--- config.mk ---
export PLATFORM = asap7
export DESIGN_NAME = mips_cpu_avalon_arbiter
export DESIGN_NICKNAME = d
export VERILOG_FILES = /design/src/rtl/mips_cpu_avalon_arbiter.sv
export SDC_FILE = /design/constraint.sdc
export NUM_CORES = 1
export LEC_CHECK = 0
export BUFFER_PORTS_ARGS = -buffer_cell BUFx2_ASAP7_75t_R
export CAP_MARGIN = 20
export CORE_MARGIN = 3
export CORE_UTILIZATION = 30
export CORNER = TC
export DETAILED_ROUTE_END_ITERATION = 16
export PLACE_DENSITY = 0.9
export SYNTH_ARGS = -nofsm -noshare
export SYNTH_HDL_FRONTEND = slang
export SYNTH_SLANG_ARGS = --single-unit
--- constraint.sdc ---
# times in ps, capacitances in fF
create_clock -name clk -period 440 [get_ports clk]
set_clock_uncertainty 10 [all_clocks]
set_input_delay 88 -clock clk [delete_from_list [all_inputs] [get_ports clk]]
set_output_delay 88 -clock clk [all_outputs]
set_load 2 [all_outputs]
--- src/rtl/mips_cpu_avalon_arbiter.sv ---
// Two-master / one-slave Avalon-MM arbiter: one single-word transfer per grant, round-robin on contention.
// Optional ARB_LOCK_EN macro adds mN_lock inputs that hold ownership across back-to-back completions.
module mips_cpu_avalon_arbiter #(
  parameter int ADDR_W    = 32,
  parameter bit INIT_PRIO = 1'b0
) (
  input  logic              clk,
  input  logic              reset,
  input  logic [ADDR_W-1:0] m0_address,
  input  logic              m0_read,
  input  logic              m0_write,
  input  logic [31:0]       m0_writedata,
  input  logic [3:0]        m0_byteenable,
  output logic              m0_waitrequest,
  output logic [31:0]       m0_readdata,
  input  logic [ADDR_W-1:0] m1_address,
  input  logic              m1_read,
  input  logic              m1_write,
  input  logic [31:0]       m1_writedata,
  input  logic [3:0]        m1_byteenable,
  output logic              m1_waitrequest,
  output logic [31:0]       m1_readdata,
`ifdef ARB_LOCK_EN
  input  logic              m0_lock,
  input  logic              m1_lock,
`endif
  output logic [ADDR_W-1:0] s_address,
  output logic              s_read,
  output logic              s_write,
  output logic [31:0]       s_writedata,
  output logic [3:0]        s_byteenable,
  input  logic              s_waitrequest,
  input  logic [31:0]       s_readdata,
  output logic [1:0]        grant
);

  typedef enum logic [1:0] {IDLE, OWN0, OWN1} state_e;

  state_e state_q, state_d;
  logic   lw_q, lw_d;
  logic   req0, req1, lock0, lock1, own0, own1;

  assign req0 = m0_read | m0_write;
  assign req1 = m1_read | m1_write;

`ifdef ARB_LOCK_EN
  assign lock0 = m0_lock;
  assign lock1 = m1_lock;
`else
  assign lock0 = 1'b0;
  assign lock1 = 1'b0;
`endif

  always_ff @(posedge clk) begin
    if (!reset) begin
      state_q <= IDLE;
      lw_q    <= ~INIT_PRIO;
    end else begin
      state_q <= state_d;
      lw_q    <= lw_d;
    end
  end

  // A withdrawn request drops ownership without touching lw, so nobody gains priority from it.
  always_comb begin
    state_d = state_q;
    lw_d    = lw_q;
    case (state_q)
      IDLE: begin
        if (req0 && req1) state_d = lw_q ? OWN0 : OWN1;
        else if (req0)    state_d = OWN0;
        else if (req1)    state_d = OWN1;
      end
      OWN0: begin
        if (!req0) state_d = IDLE;
        else if (!s_waitrequest) begin
          lw_d    = 1'b0;
          state_d = lock0 ? OWN0 : IDLE;
        end
      end
      OWN1: begin
        if (!req1) state_d = IDLE;
        else if (!s_waitrequest) begin
          lw_d    = 1'b1;
          state_d = lock1 ? OWN1 : IDLE;
        end
      end
      default: state_d = IDLE;
    endcase
  end

  // Reset gates the bus outputs immediately so an abandoned transfer never strobes the slave.
  assign own0 = reset && (state_q == OWN0);
  assign own1 = reset && (state_q == OWN1);

  always_comb begin
    s_address      = '0;
    s_read         = 1'b0;
    s_write        = 1'b0;
    s_writedata    = '0;
    s_byteenable   = '0;
    m0_waitrequest = 1'b1;
    m1_waitrequest = 1'b1;
    grant          = 2'b00;
    if (own0) begin
      s_address      = m0_address;
      s_read         = m0_read;
      s_write        = m0_write;
      s_writedata    = m0_writedata;
      s_byteenable   = m0_byteenable;
      m0_waitrequest = s_waitrequest;
      grant          = 2'b01;
    end else if (own1) begin
      s_address      = m1_address;
      s_read         = m1_read;
      s_write        = m1_write;
      s_writedata    = m1_writedata;
      s_byteenable   = m1_byteenable;
      m1_waitrequest = s_waitrequest;
      grant          = 2'b10;
    end
  end

  assign m0_readdata = s_readdata;
  assign m1_readdata = s_readdata;

endmodule

Word-level counts from Yosys, hierarchy flattened
Cells that the tools add are included.
{ "word_totals": {"reg_bits": 3, "elab_cells": 45} }
{ "op_classes": {"eq_ne": 7, "mux": 28, "n_bitwise": 2, "n_reduce_logical": 6} }
{ "op_table": {"columns": ["op", "n"], "rows": [
  ["2-to-1 mux 32 bit", 4],
  ["2-to-1 mux 2 bit", 9],
  ["2-to-1 mux 1 bit", 11],
  ["2-to-1 mux 4 bit", 2],
  ["inequality test 2 bit, second input constant", 4],
  ["case mux 2 bit (3 select lines)", 1],
  ["AND reduction 5 bit", 1],
  ["inequality test 4 bit, second input constant", 1],
  ["logical AND 1 bit", 3],
  ["== test 2 x 1 -> 1 bit, second input constant", 1],
  ["== test 2 bit, second input constant", 1],
  ["logical NOT 2 bit", 1],
  ["bitwise OR 1 bit", 2],
  ["case mux 1 bit (2 select lines)", 1],
  ["nonzero test 2 bit", 1]
]} }

Logic depth before layout (Yosys ltp)
Gate-level depths: netlist of the first run.
{ "depth": {"ltp_word": 5, "depth_mapped": 6, "mapped_depth_nobuf": 3} }

Least setup slack after synthesis of the first run
No wires, ideal clock.
{ "synth_path": {"path_type": "in2out", "startpoint": "input reset", "endpoint": "output s_address[0]", "arrival_time_ps": 186.9, "required_ps": 342.0, "slack_ps": 155.1, "stages": 4, "path_cell_list": "AND3x1 -> BUFx3 -> BUFx3 -> AO22x2"} }
{ "synth_between": {"elab_chain_len": 3} }
{ "synth_rtl": {"columns": ["item", "line_no", "source"], "rows": [
  ["start, declared", "8", "input logic reset,"],
  ["logical AND 1 bit", "94", "assign own1 = reset && (state_q == OWN1);"],
  ["2-to-1 mux 32 bit", "113", "end else if (own1) begin"],
  ["2-to-1 mux 32 bit *", "105", "if (own0) begin"],
  ["end, declared", "27", "output logic [ADDR_W-1:0] s_address,"]
]} }
Every way passes the cells marked *; elsewhere a longest branch is shown, timed or not.

Final worst setup path of the first run
{ "layout_path": {"startpoint": "register state_q[0]", "endpoint": "output s_writedata[11]"} }
{ "layout_between": {"elab_chain_len": 4} }
{ "layout_rtl": {"columns": ["item", "line_no", "source"], "rows": [
  ["start, declared", "39", "state_e state_q, state_d;"],
  ["start signal, assigned", "59", "state_q <= state_d;"],
  ["== test 2 bit", "94", null],
  ["logical AND 1 bit", "94", null],
  ["2-to-1 mux 32 bit", "113", null],
  ["2-to-1 mux 32 bit *", "105", null],
  ["end, declared", "30", "output logic [31:0] s_writedata,"]
]} }
Marked as above.

==> results of run 1 <==
## tightest hold or removal path, delay by kind of cell, from the launching register on
family          cells  cell delay (ps)
compound gates      1               24
flops               1               54
buf+inv             1               10
## state kept, by name (all words and copies together) (netlist names)
name     count
lw_q         1
state_q      2
## power by group
part	switching, mW	total, mW	internal, mW
sequential	0.00127	0.0104	0.00913
clock	0.00422	0.0133	0.00904
combinational	0.0280	0.0672	0.0392
total	0.0335	0.0908	0.0573
## kinds of logic (layout without fill, tap and decap cells)
logic type | after synthesis | count (layout) | synth area share [%]
buffers and inverters | 88 | 230 | 35.37
AO/OA/AOI/OAI | 74 | 74 | 53.52
AND/OR/NAND/NOR | 15 | 15 | 6.815
flip-flops | 3 | 3 | 4.304
## cells in the mapped netlist
cell and count:
INVx1_ASAP7_75t_R 4, NOR2x1_ASAP7_75t_R 2, BUFx2_ASAP7_75t_R 65, OR2x2_ASAP7_75t_R 3, AND4x1_ASAP7_75t_R 2, BUFx3_ASAP7_75t_R 7
NAND2x1_ASAP7_75t_R 3, AO221x1_ASAP7_75t_R 1, OA31x2_ASAP7_75t_R 2, AO22x1_ASAP7_75t_R 2, DFFHQNx1_ASAP7_75t_R 3, BUFx6f_ASAP7_75t_R 8
INVx2_ASAP7_75t_R 2, OR4x1_ASAP7_75t_R 1, BUFx4f_ASAP7_75t_R 1, AND5x1_ASAP7_75t_R 1, BUFx12f_ASAP7_75t_R 1, OA211x2_ASAP7_75t_R 1
AND3x1_ASAP7_75t_R 3, AO22x2_ASAP7_75t_R 68
## how the worst max path moves through the flow
stage,from,end,slack [ps],depth (start not counted)
floorplan,reset,s_address[0],155,4
global placement,reset,s_writedata[6],89,5
detailed placement,reset,s_address[31],88,5
CTS,state_q[0],s_address[31],72,5
global route,state_q[0],s_address[14],58,5
finish,state_q[0],s_writedata[11],67,5
## layer usage
metal,vias up,part of all wire [%]
M1,896,-
M2,1110,23
M3,280,26
M4,183,29
M5,38,20
M6,0,1.3
M7,-,0
## layout make-up
type                            instances  area, sq um
Fill cell                             325        32.34
Timing Repair Buffer                  220        16.10
Multi-Input combinational cell         89        12.26
Tap cell                               58        1.691
Sequential cell                         3       0.8748
Clock buffer                            4       0.2916
Inverter                                6       0.2916
## metrics by stage
stage / utilization [%] / hold slack (ps) / total power [mW] / cell area, sq um / cells
after floorplan: - / 61.11 / 0.05965 / 20.32 / 180
after global placement: 48.89 / 65.69 / 0.07755 / 31.22 / 376
after detailed placement: 48.89 / 67.25 / 0.07845 / 31.22 / 376
after CTS: 49.35 / 67.34 / 0.09179 / 31.51 / 380
after global routing: 49.35 / 71.38 / 0.09554 / 31.51 / 380
final: 49.35 / 67.10 / 0.09082 / 31.51 / 380
==> summary.md, run 1 <==
For this run, design rule violations remaining after detail routing come to 0. Launch point of the worst hold path: lw_q. For the worst-skew pair, the clock arrives at the later sink with an insertion delay of 34 ps. The top cell types in the final layout, fill and taps aside, are 220 x BUFx2_ASAP7_75t_R, 68 x AO22x2_ASAP7_75t_R, 4 x INVx1_ASAP7_75t_R, 4 x BUFx3_ASAP7_75t_R. The floorplan die width is 14.23 um. The mapped netlist covers 20.33 sq um. The clock net in this run drives a total of 3 sinks. After clock tree synthesis, the repair step resized 0 gates. After detailed routing, the M3 layer carries 343 um of wire. Hold-critical path endpoint: lw_q. Buffers placed on the I/O ports in this run total 216. Buffers inserted to repair hold after CTS numbered 0. For the pin with the worst max-slew slack, the measured transition is 90.84 ps.

The run gives 67.07 ps as the worst setup margin. Post-CTS timing repair inserted 0 buffers for setup. The relative area change from synthesis to final layout was 55.02%. The kind of capture point of the worst setup path was an output port. Counting flops and latches in the post-synthesis netlist gives 3.

On the worst path, the slowest cell contributes a delay of 76 ps. The worst IR drop on VDD was 0.0005406 V; the minimum period implied by the final worst setup slack was 372.9 ps. The largest fanout on the critical path is 36. Setup violations remaining at the end of the flow were counted as 0.

The yosys synthesis warning count came out at 1. The detailed-route wire length is 1.328 mm, and the die area is 202.5 sq um. The source of the worst register-to-register timing path is state_q[0].

The tool flagged a number of max-cap violations equal to 0. The final-report hold violation count is 0. Power spread over the standard cell area amounts to 2883 nW/um^2. The flop-to-flop setup slack was 236 ps.

The row count is 29, and the M3 usage in global routing is 8.972%. The highest clock rate is 2681 MHz, and the overall fraction of global-route tracks in use is 7.319%. Traced cell by cell, the critical path runs through INVx2 -> AND3x1 -> BUFx3 -> AO22x2 -> BUFx2. After global routing, the most crowded layer is M4.

The largest individual stage delay along the critical path comes from the cell DFFHQNx1_ASAP7_75t_R. The clock passes through at most 2 buffers. Of the post-synthesis cell area, the dominant cell type holds 48.78%. Sequential cells were found to cover 4.304% of the synthesized design area. Global routing used 10.50% of the available M4 tracks. Number of vias per cell: 6.597. Entering global routing, the biggest net connects 37 pins. The count of distinct cell types in the synthesized netlist is 20, and the path depth of the worst reg2reg path is 3. The logs give 0.5348 for the placer congestion estimate and 71.61% for the worst-case headroom to the max-slew limit.

The run gives 31.83% as the initial cell density of the core. Remaining global-route overflow: 0. Detailed-routed wire length on M4: 389 um. A synthesized cell averages 0.1129 sq um. The worst hold path passes through 2 cells. The library cell used most frequently in the layout, excluding fill and tap cells, is BUFx2_ASAP7_75t_R.

The wire-length estimate of the detail-placed layout is 1.238 mm. The critical path is of the flop to output port type. The leading area contributor after synthesis is AO22x2_ASAP7_75t_R. Worst hold-check path type: flop to flop. The number of global-route vias before repair is 2499, and the wire length of the first global-routing pass is 1.729 mm. The wire length per cell after detailed routing was 3.495 um; the area of the placeable core was 63.85 sq um. The run gives 1 as the H-tree depth. Detailed routing inserted a total of 2507 vias. The number of antenna diodes was 0. Final cycle utilization of the critical path: 84.76%. After the last flow step, the layout net total stands at 498.

Synthesis produced a netlist whose cell count is 180. The worst setup path is launched from a flop. The run gives 0 as the final count of pins violating max slew.

The worst register-to-register path ends at state_q[0]. TritonCTS built the clock tree. Clock tree synthesis inserted a total of 3 buffers. Timing analysis after detailed placement gives a worst setup slack of 87.89 ps. Setup repair after global routing left no endpoint under its margin. The die is 14.23 um tall. Synthesis produced a netlist with a net count of 355. The total leakage power came out at 32.24 nW. The category of cells accounting for the largest share of critical-path delay was buffers and inverters. Data arrives at the worst endpoint at 275 ps. The run gives 0 ps as the setup TNS. The clock transition at the registers of the reported paths was 10 ps; the number of buffer and inverter instances along the worst setup path was 3. The global routing M2 resource utilization came out at 10.07%. Of the cells placed in the final design, the portion with a size suffix greater than 1 is 93.17%.

The detailed router put a total of 306 um of wire on M2. The run gives 0 as the number of nets with antenna violations after routing. Data on the critical path is required at its endpoint by 342 ps. The tools report the iteration count of the initial detailed-routing pass as 4.

Cell at the root of the clock tree: BUFx2_ASAP7_75t_R. The first routing iteration left 60 violations. The flow ran to the end, and the final reports show no timing, DRC or antenna violations. The tools report the count of boundary I/O pins as 313. By area the synthesized netlist is led by AO22x2_ASAP7_75t_R 49%, BUFx2_ASAP7_75t_R 23%, BUFx6f_ASAP7_75t_R 5.7%.
Power figures use the tool's default switching activity.
==> run 2: changes to the inputs <==
- CORE_UTILIZATION: 30 -> 25
- PLACE_DENSITY: 0.9 -> 0.81
- clock period: 440 -> 302 ps (I/O delays scaled with it)
==> summary.md, run 2 (synthesis gave the netlist of run 1 again) <==
Detailed-routed wire length on M4: 350 um (-10%). The run finished, with violations left. The number of nets with antenna violations after routing is 0 (unchanged). The tools report the post-route cell area as 33.23 sq um (+5.5%). The worst-case headroom to the max-slew limit came out at 87.41% (+16 points).

The tools report the die area as 225.5 sq um (+11%). The clock transition at the registers of the reported paths works out to 10 ps (about the same). The final-report hold violation count is 0 (unchanged). Setup repair after global routing could not meet its margin everywhere. The wire length of the first global-routing pass came out at 1.776 mm (+2.7%). The areal power density over the cells came out at 4189 nW/um^2 (+45%). The data required time at the worst endpoint came out at 232 ps (-110 ps). The row count came out at 32 (+10%). The quantity of I/O buffers inserted on ports came out at 216 (unchanged).

The highest cell delay on the worst timing path was 63 ps (-13 ps); the number of buffers on the longest clock path was 2 (unchanged). The kind of capture point of the worst setup path was an output port. The detailed-route wire length came out at 1.335 mm (+0.53%).

Area of the placeable core: 77.45 sq um (+21%). The violation count after the first detailed-routing iteration is 31 (-48%). The worst setup path is launched from a flop. The floorplan die width came out at 15.02 um (+5.5%). The tools report the number of buffers created by CTS as 3 (unchanged). The library cell used most frequently in the layout, excluding fill and tap cells, is BUFx2_ASAP7_75t_R. The placer congestion estimate is 0.5430 (+1.5%). The post-route total power was 139.2 uW (+53%). The run gives 0 (unchanged) as the remaining design rule violation count. More flip-flops sit in one register than any other, and that register is state_q. The count of boundary I/O pins is 313 (unchanged). The total of hold buffers inserted after clock tree synthesis came out at 0 (unchanged). The run gives 3 (unchanged) as the number of sinks on the clock net.

The vertical extent of the die is 15.02 um (+5.5%), and the minimum period implied by the final worst setup slack is 302.2 ps. The type of the setup path with the least slack is flop to output port. The largest fanout on the critical path is 35 (-2.8%), and the total of endpoints with negative setup slack in the final report is 1 (+1).

Final non-filler cell total: 392 (+3.2%). The number of vias per cell is 6.500 (-1.5%). The largest registers in the layout are state_q x2, lw_q x1. The H-tree depth is 1 (unchanged). The path class of the tightest hold or removal check is primary input to flop.

The routed length on M3 is 370 um (+7.9%), and the final cell utilization of the core is 42.90% (-6.4 points). The iteration count of the initial detailed-routing pass is 3 (-1). The cell at the slowest stage of the critical path is DFFHQNx1_ASAP7_75t_R. The flip-flop count of the largest register after layout is 2 (unchanged). The worst setup slack after placement was 19.09 ps (-68.81 ps); the number of vias in the routed layout was 2548 (+1.6%).

For the overall fraction of global-route tracks in use, the log shows 6.595% (-0.72 points). The wire length per cell after detailed routing is 3.406 um (-2.6%), and the max capacitance violation total is 0 (unchanged). The tools report the routed length on M2 as 330 um (+7.8%).

The tools report the data arrival time of the critical path as 232 ps (-43 ps). The root buffer cell chosen for the clock tree is BUFx2_ASAP7_75t_R. The run gives 504 (+1.2%) as the number of nets in the layout. The tools report the initial cell density of the core as 26.24% (-5.6 points).

Grouping stages by cell kind, the critical path spends the most delay in flip-flops. The fraction of layout instances using a drive strength above 1 is 93.90% (+0.73 points), and the post-DP HPWL is 1.203 mm (-2.9%). The post-place instance area was 31.80 sq um (+1.9%). The worst setup margin is -0.1735 ps (-67.24 ps), and the number of buffer and inverter instances along the worst setup path is 3 (unchanged). From synthesis to final layout, the design area changed by 63.48%. The checks that failed: setup timing. The tools report the final count of pins violating max slew as 0 (unchanged).

The critical path goes through INVx2 -> AND3x4 -> BUFx12f -> AO22x2 -> BUFx2. In the layout the commonest cells are 218 x BUFx2_ASAP7_75t_R, 68 x AO22x2_ASAP7_75t_R, 5 x BUFx3_ASAP7_75t_R, 4 x INVx1_ASAP7_75t_R, 4 x BUFx6f_ASAP7_75t_R. The tools report the number of global-route vias before repair as 2495 (-0.16%). The logs give 36 (-2.7%) for the pin count of the biggest net entering global routing and 3309 MHz for the highest clock rate. The flop-to-flop setup slack came out at 97 ps (-139 ps). The clock insertion delay at the later pin of the skew report is 34 ps (about the same). Total leakage power: 35.86 nW (+11%).

TritonCTS built the clock tree. The run gives 0 (unchanged) as the remaining global-route overflow. The worst-margin pin slew works out to 40.30 ps (-50.54 ps).

In the finished design, the share of the clock period the worst path needs comes to 100.1%. The placed cell count was 384 (+2.1%); the worst IR drop on VDD was 0.001448 V (+170%). Number of antenna diodes: 0 (unchanged).
run 2: through the flow:
stage / hold WS (ps) / TNS [ps]
after floorplan: 58.42 / 0
after global placement: 64.18 / 0
after detailed placement: 65.71 / 0
after CTS: 49.06 / -0.1004
after global routing: 48.75 / -26.18
final: 49.47 / -0.1735
run 2: worst register-to-register path, stage delays in order (launching register included):
cell,delay (ps)
DFFHQNx1_ASAP7_75t_R,61
BUFx3_ASAP7_75t_R,32
OA211x2_ASAP7_75t_R,38
INVx1_ASAP7_75t_R,10
AND5x1_ASAP7_75t_R,41
run 2: per-layer routing:
layer  vias up  GRT usage, %  share of wire, %
M7           -             0                 0
M6           2        0.9557               1.4
M3         291         8.256                28
M5          40         7.180                20
M1         908             -                 -
M2        1140         9.619                25
M4         167         8.536                26
run 2: path summary, 6_finish.rpt:
check,cells after the start,endpoint,startpoint
max,5,s_address[23],state_q[1]
min reg2reg,2,lw_q,lw_q
max reg2reg,4,state_q[0],state_q[0]
min,2,state_q[0],reset
run 2: final cells by class:
| class | count | area [sq um] |
|---|---|---|
| timing repair buffer | 226 | 17.41 |
| clock buffer | 4 | 0.2916 |
| inverter | 6 | 0.2916 |
| fill | 389 | 44.22 |
| sequential | 3 | 0.8748 |
| multi-input combinational | 89 | 12.50 |
| tap | 64 | 1.866 |
run 2: timing repair:
action | in CTS | in global routing
pin swaps | 0 | 4
setup buffers | 1 | 1
setup endpoints to repair | 72 | 70
cloned | 2 | 0
gates resized for setup | 14 | 4
run 2: where the power goes:
group / switching, mW / total, mW / internal [mW]
clock: 0.00607 / 0.0192 / 0.0132
sequential: 0.00106 / 0.0144 / 0.0133
combinational: 0.0432 / 0.106 / 0.0623
==> run 3: changes to the inputs <==
- PLACE_DENSITY: 0.81 -> 0.79
==> summary.md, run 3 (synthesis gave the netlist of run 1 again) <==
Detailed-routed wire length on M4: 407 um (+16%). The storage element area came out at 0.8748 sq um (unchanged). The number of buffers created by CTS is 3 (unchanged), and the detailed-route wire length is 1.310 mm (-1.9%). The final cell utilization of the core is 44.86% (+2.0 points), and the max capacitance violation total is 0 (unchanged).

The worst setup path is of the flop to output port kind. For the placed cell count, the log shows 383 (-0.26%). The tools report the total leakage power as 40.76 nW (+14%).

The switching share of total power works out to 34.95% (-1.2 points). The overall fraction of global-route tracks in use is 6.333% (-0.26 points), and the total of endpoints with negative setup slack in the final report is 0 (-1). Cell at the root of the clock tree: BUFx2_ASAP7_75t_R. The remaining global-route overflow was 0 (unchanged). The run gives 392 (unchanged) as the final non-filler cell total. The worst setup path is captured at an output port.

Setup repair after global routing could not meet its margin everywhere. The worst-margin pin slew works out to 43.32 ps (+3.020 ps). The total of fill cells in the finished design is 389 (unchanged).

The areal power density over the cells was 4237 nW/um^2 (+1.1%); the quantity of I/O buffers inserted on ports was 216 (unchanged). The tools report the routed length on M3 as 378 um (+2.2%). The most common cell after layout, fill and taps aside was BUFx2_ASAP7_75t_R. The run gives 317 um (-3.9%) as the routed length on M2.

The run gives 12.51 sq um (+0.12%) as the area of the multi-input gates. The area of the placeable core is 77.45 sq um (unchanged). The logs give 0 (unchanged) for the final-report hold violation count and 3318 MHz (+0.25%) for the highest clock rate. The run finished with clean final reports.

The post-DP HPWL came out at 1.178 mm (-2.1%). The logs give 313 (unchanged) for the count of boundary I/O pins and 0 (unchanged) for the final count of pins violating max slew. The clock transition at the registers of the reported paths came out at 10 ps (about the same). The iteration count of the initial detailed-routing pass was 3 (unchanged).

The logs give 0 (unchanged) for the number of nets with antenna violations after routing and 232 ps (about the same) for the data required time at the worst endpoint. The number of global-route vias before repair was 2470 (-1.0%); the remaining design rule violation count was 0 (unchanged). The minimum period implied by the final worst setup slack came out at 301.4 ps (-0.7479 ps). The run gives 26.24% (unchanged) as the initial cell density of the core.

The internal power summed over all cells was 95.72 uW (+7.8%); the die area was 225.5 sq um (unchanged). The area growth from synthesis to layout is 70.94%. The wire length of the first global-routing pass was 1.720 mm (-3.2%); the share of power burned in registers was 9.7% (-0.6 points). H-tree depth: 1 (unchanged). The largest registers in the layout are state_q x2, lw_q x1.

The final cycle utilization of the critical path came out at 99.81% (-0.25 points). The launching element type of the critical path is a flop. In the layout the commonest cells are 185 x BUFx2_ASAP7_75t_R, 69 x AO22x2_ASAP7_75t_R, 21 x BUFx3_ASAP7_75t_R, 19 x BUFx6f_ASAP7_75t_R, 4 x INVx1_ASAP7_75t_R. For the worst setup slack after placement, the log shows 19.50 ps (+0.4121 ps).

The logs give 51.44 uW (+2.2%) for the switching power of the nets and 231 ps (about the same) for the data arrival time of the critical path. The run gives 504 (unchanged) as the number of nets in the layout. The worst hold path belongs to the class primary input to flop.

The logs give 0.001371 V (-5.3%) for the worst IR drop on VDD and 3 (unchanged) for the number of sinks on the clock net. The run gives 35 ps (about the same) as the clock insertion delay at the later pin of the skew report. Number of vias per cell: 6.388 (-1.7%).

TritonCTS built the clock tree. The total of hold buffers inserted after clock tree synthesis came out at 0 (unchanged). Flip-flop count of the largest register after layout: 2 (unchanged). The worst setup margin is 0.5744 ps (+0.7479 ps).

The floorplan die width was 15.02 um (unchanged). The tools report the pin count of the biggest net entering global routing as 38 (+5.6%). The wire length per cell after detailed routing is 3.342 um (-1.9%), and the number of antenna diodes is 0 (unchanged). The run gives 32 (unchanged) as the row count. The fraction of layout instances using a drive strength above 1 was 94.21% (+0.30 points); the post-route total power was 147.2 uW (+5.7%). The violation count after the first detailed-routing iteration is 49 (+58%), and the largest fanout on the critical path is 35 (unchanged).

The vertical extent of the die was 15.02 um (unchanged); the number of vias in the routed layout was 2504 (-1.7%). The placer congestion estimate was 0.5337 (-1.7%); the combinational fraction of design power was 77.0% (+1.1 points). The number of buffers on the longest clock path came out at 2 (unchanged). Counting flops per register, the top entry is state_q. The worst-case headroom to the max-slew limit was 86.46% (-0.94 points). The run gives 13.4% (-0.4 points) as the share of total power in the clock network.
==> run 3: power groups by stage <==
stage / clock network [mW] / logic, mW / registers [mW]
CTS: 0.0197 / 0.104 / 0.0143
finish: 0.0197 / 0.113 / 0.0143
global route: 0.0203 / 0.119 / 0.0143
detailed placement: 0 / 0.101 / 0.0146
floorplan: 0 / 0.0726 / 0.0143
global placement: 0 / 0.100 / 0.0146
==> run 3: final timing paths <==
path | slack [ps] | startpoint | cells after the start | end
setup / recovery | 0.6 | state_q[1] | 5 | s_address[19]
hold / removal | 48 | reset | 2 | state_q[0]
hold reg to reg | 68 | lw_q | 2 | lw_q
setup reg to reg | 99 | state_q[0] | 4 | state_q[0]
==> run 3: what timing repair did <==
item | CTS | global route
pin swaps | 0 | 30
resized for setup | 10 | 58
setup buffers | 1 | 2
setup endpoints to repair | 71 | 67
cloned | 1 | 1
==> run 3: critical path, cell delays in order (launching register included) <==
cell and delay (ps):
DFFHQNx1_ASAP7_75t_R 56, BUFx3_ASAP7_75t_R 26, AND3x4_ASAP7_75t_R 27, BUFx12f_ASAP7_75t_R 22
AO22x2_ASAP7_75t_R 34, BUFx3_ASAP7_75t_R 20
==> run 3: per-stage QoR <==
stage | area (sq um) | TNS, ps | hold WS [ps]
finish | 34.74 | 0 | 48.29
global route | 34.74 | -13.37 | 48.80
CTS | 32.66 | 0 | 47.29
detailed placement | 31.71 | 0 | 66.33
global placement | 31.71 | 0 | 65.49
floorplan | 20.32 | 0 | 58.42
==> run 3: cell type report <==
cell class                      count  area share [%]
Tap cell                           64           5.371
Timing Repair Buffer              226           54.43
Sequential cell                     3           2.518
Clock buffer                        4          0.8393
Multi-Input combinational cell     89           36.00
Inverter                            6          0.8393
==> run 3: layer usage <==
layer,part of all wire [%],vias to the layer above,GRT usage (%)
M1,-,908,-
M2,24,1133,8.424
M3,29,279,7.823
M4,31,143,10.54
M5,15,39,6.025
M6,0.38,2,0.2920
M7,0,-,0
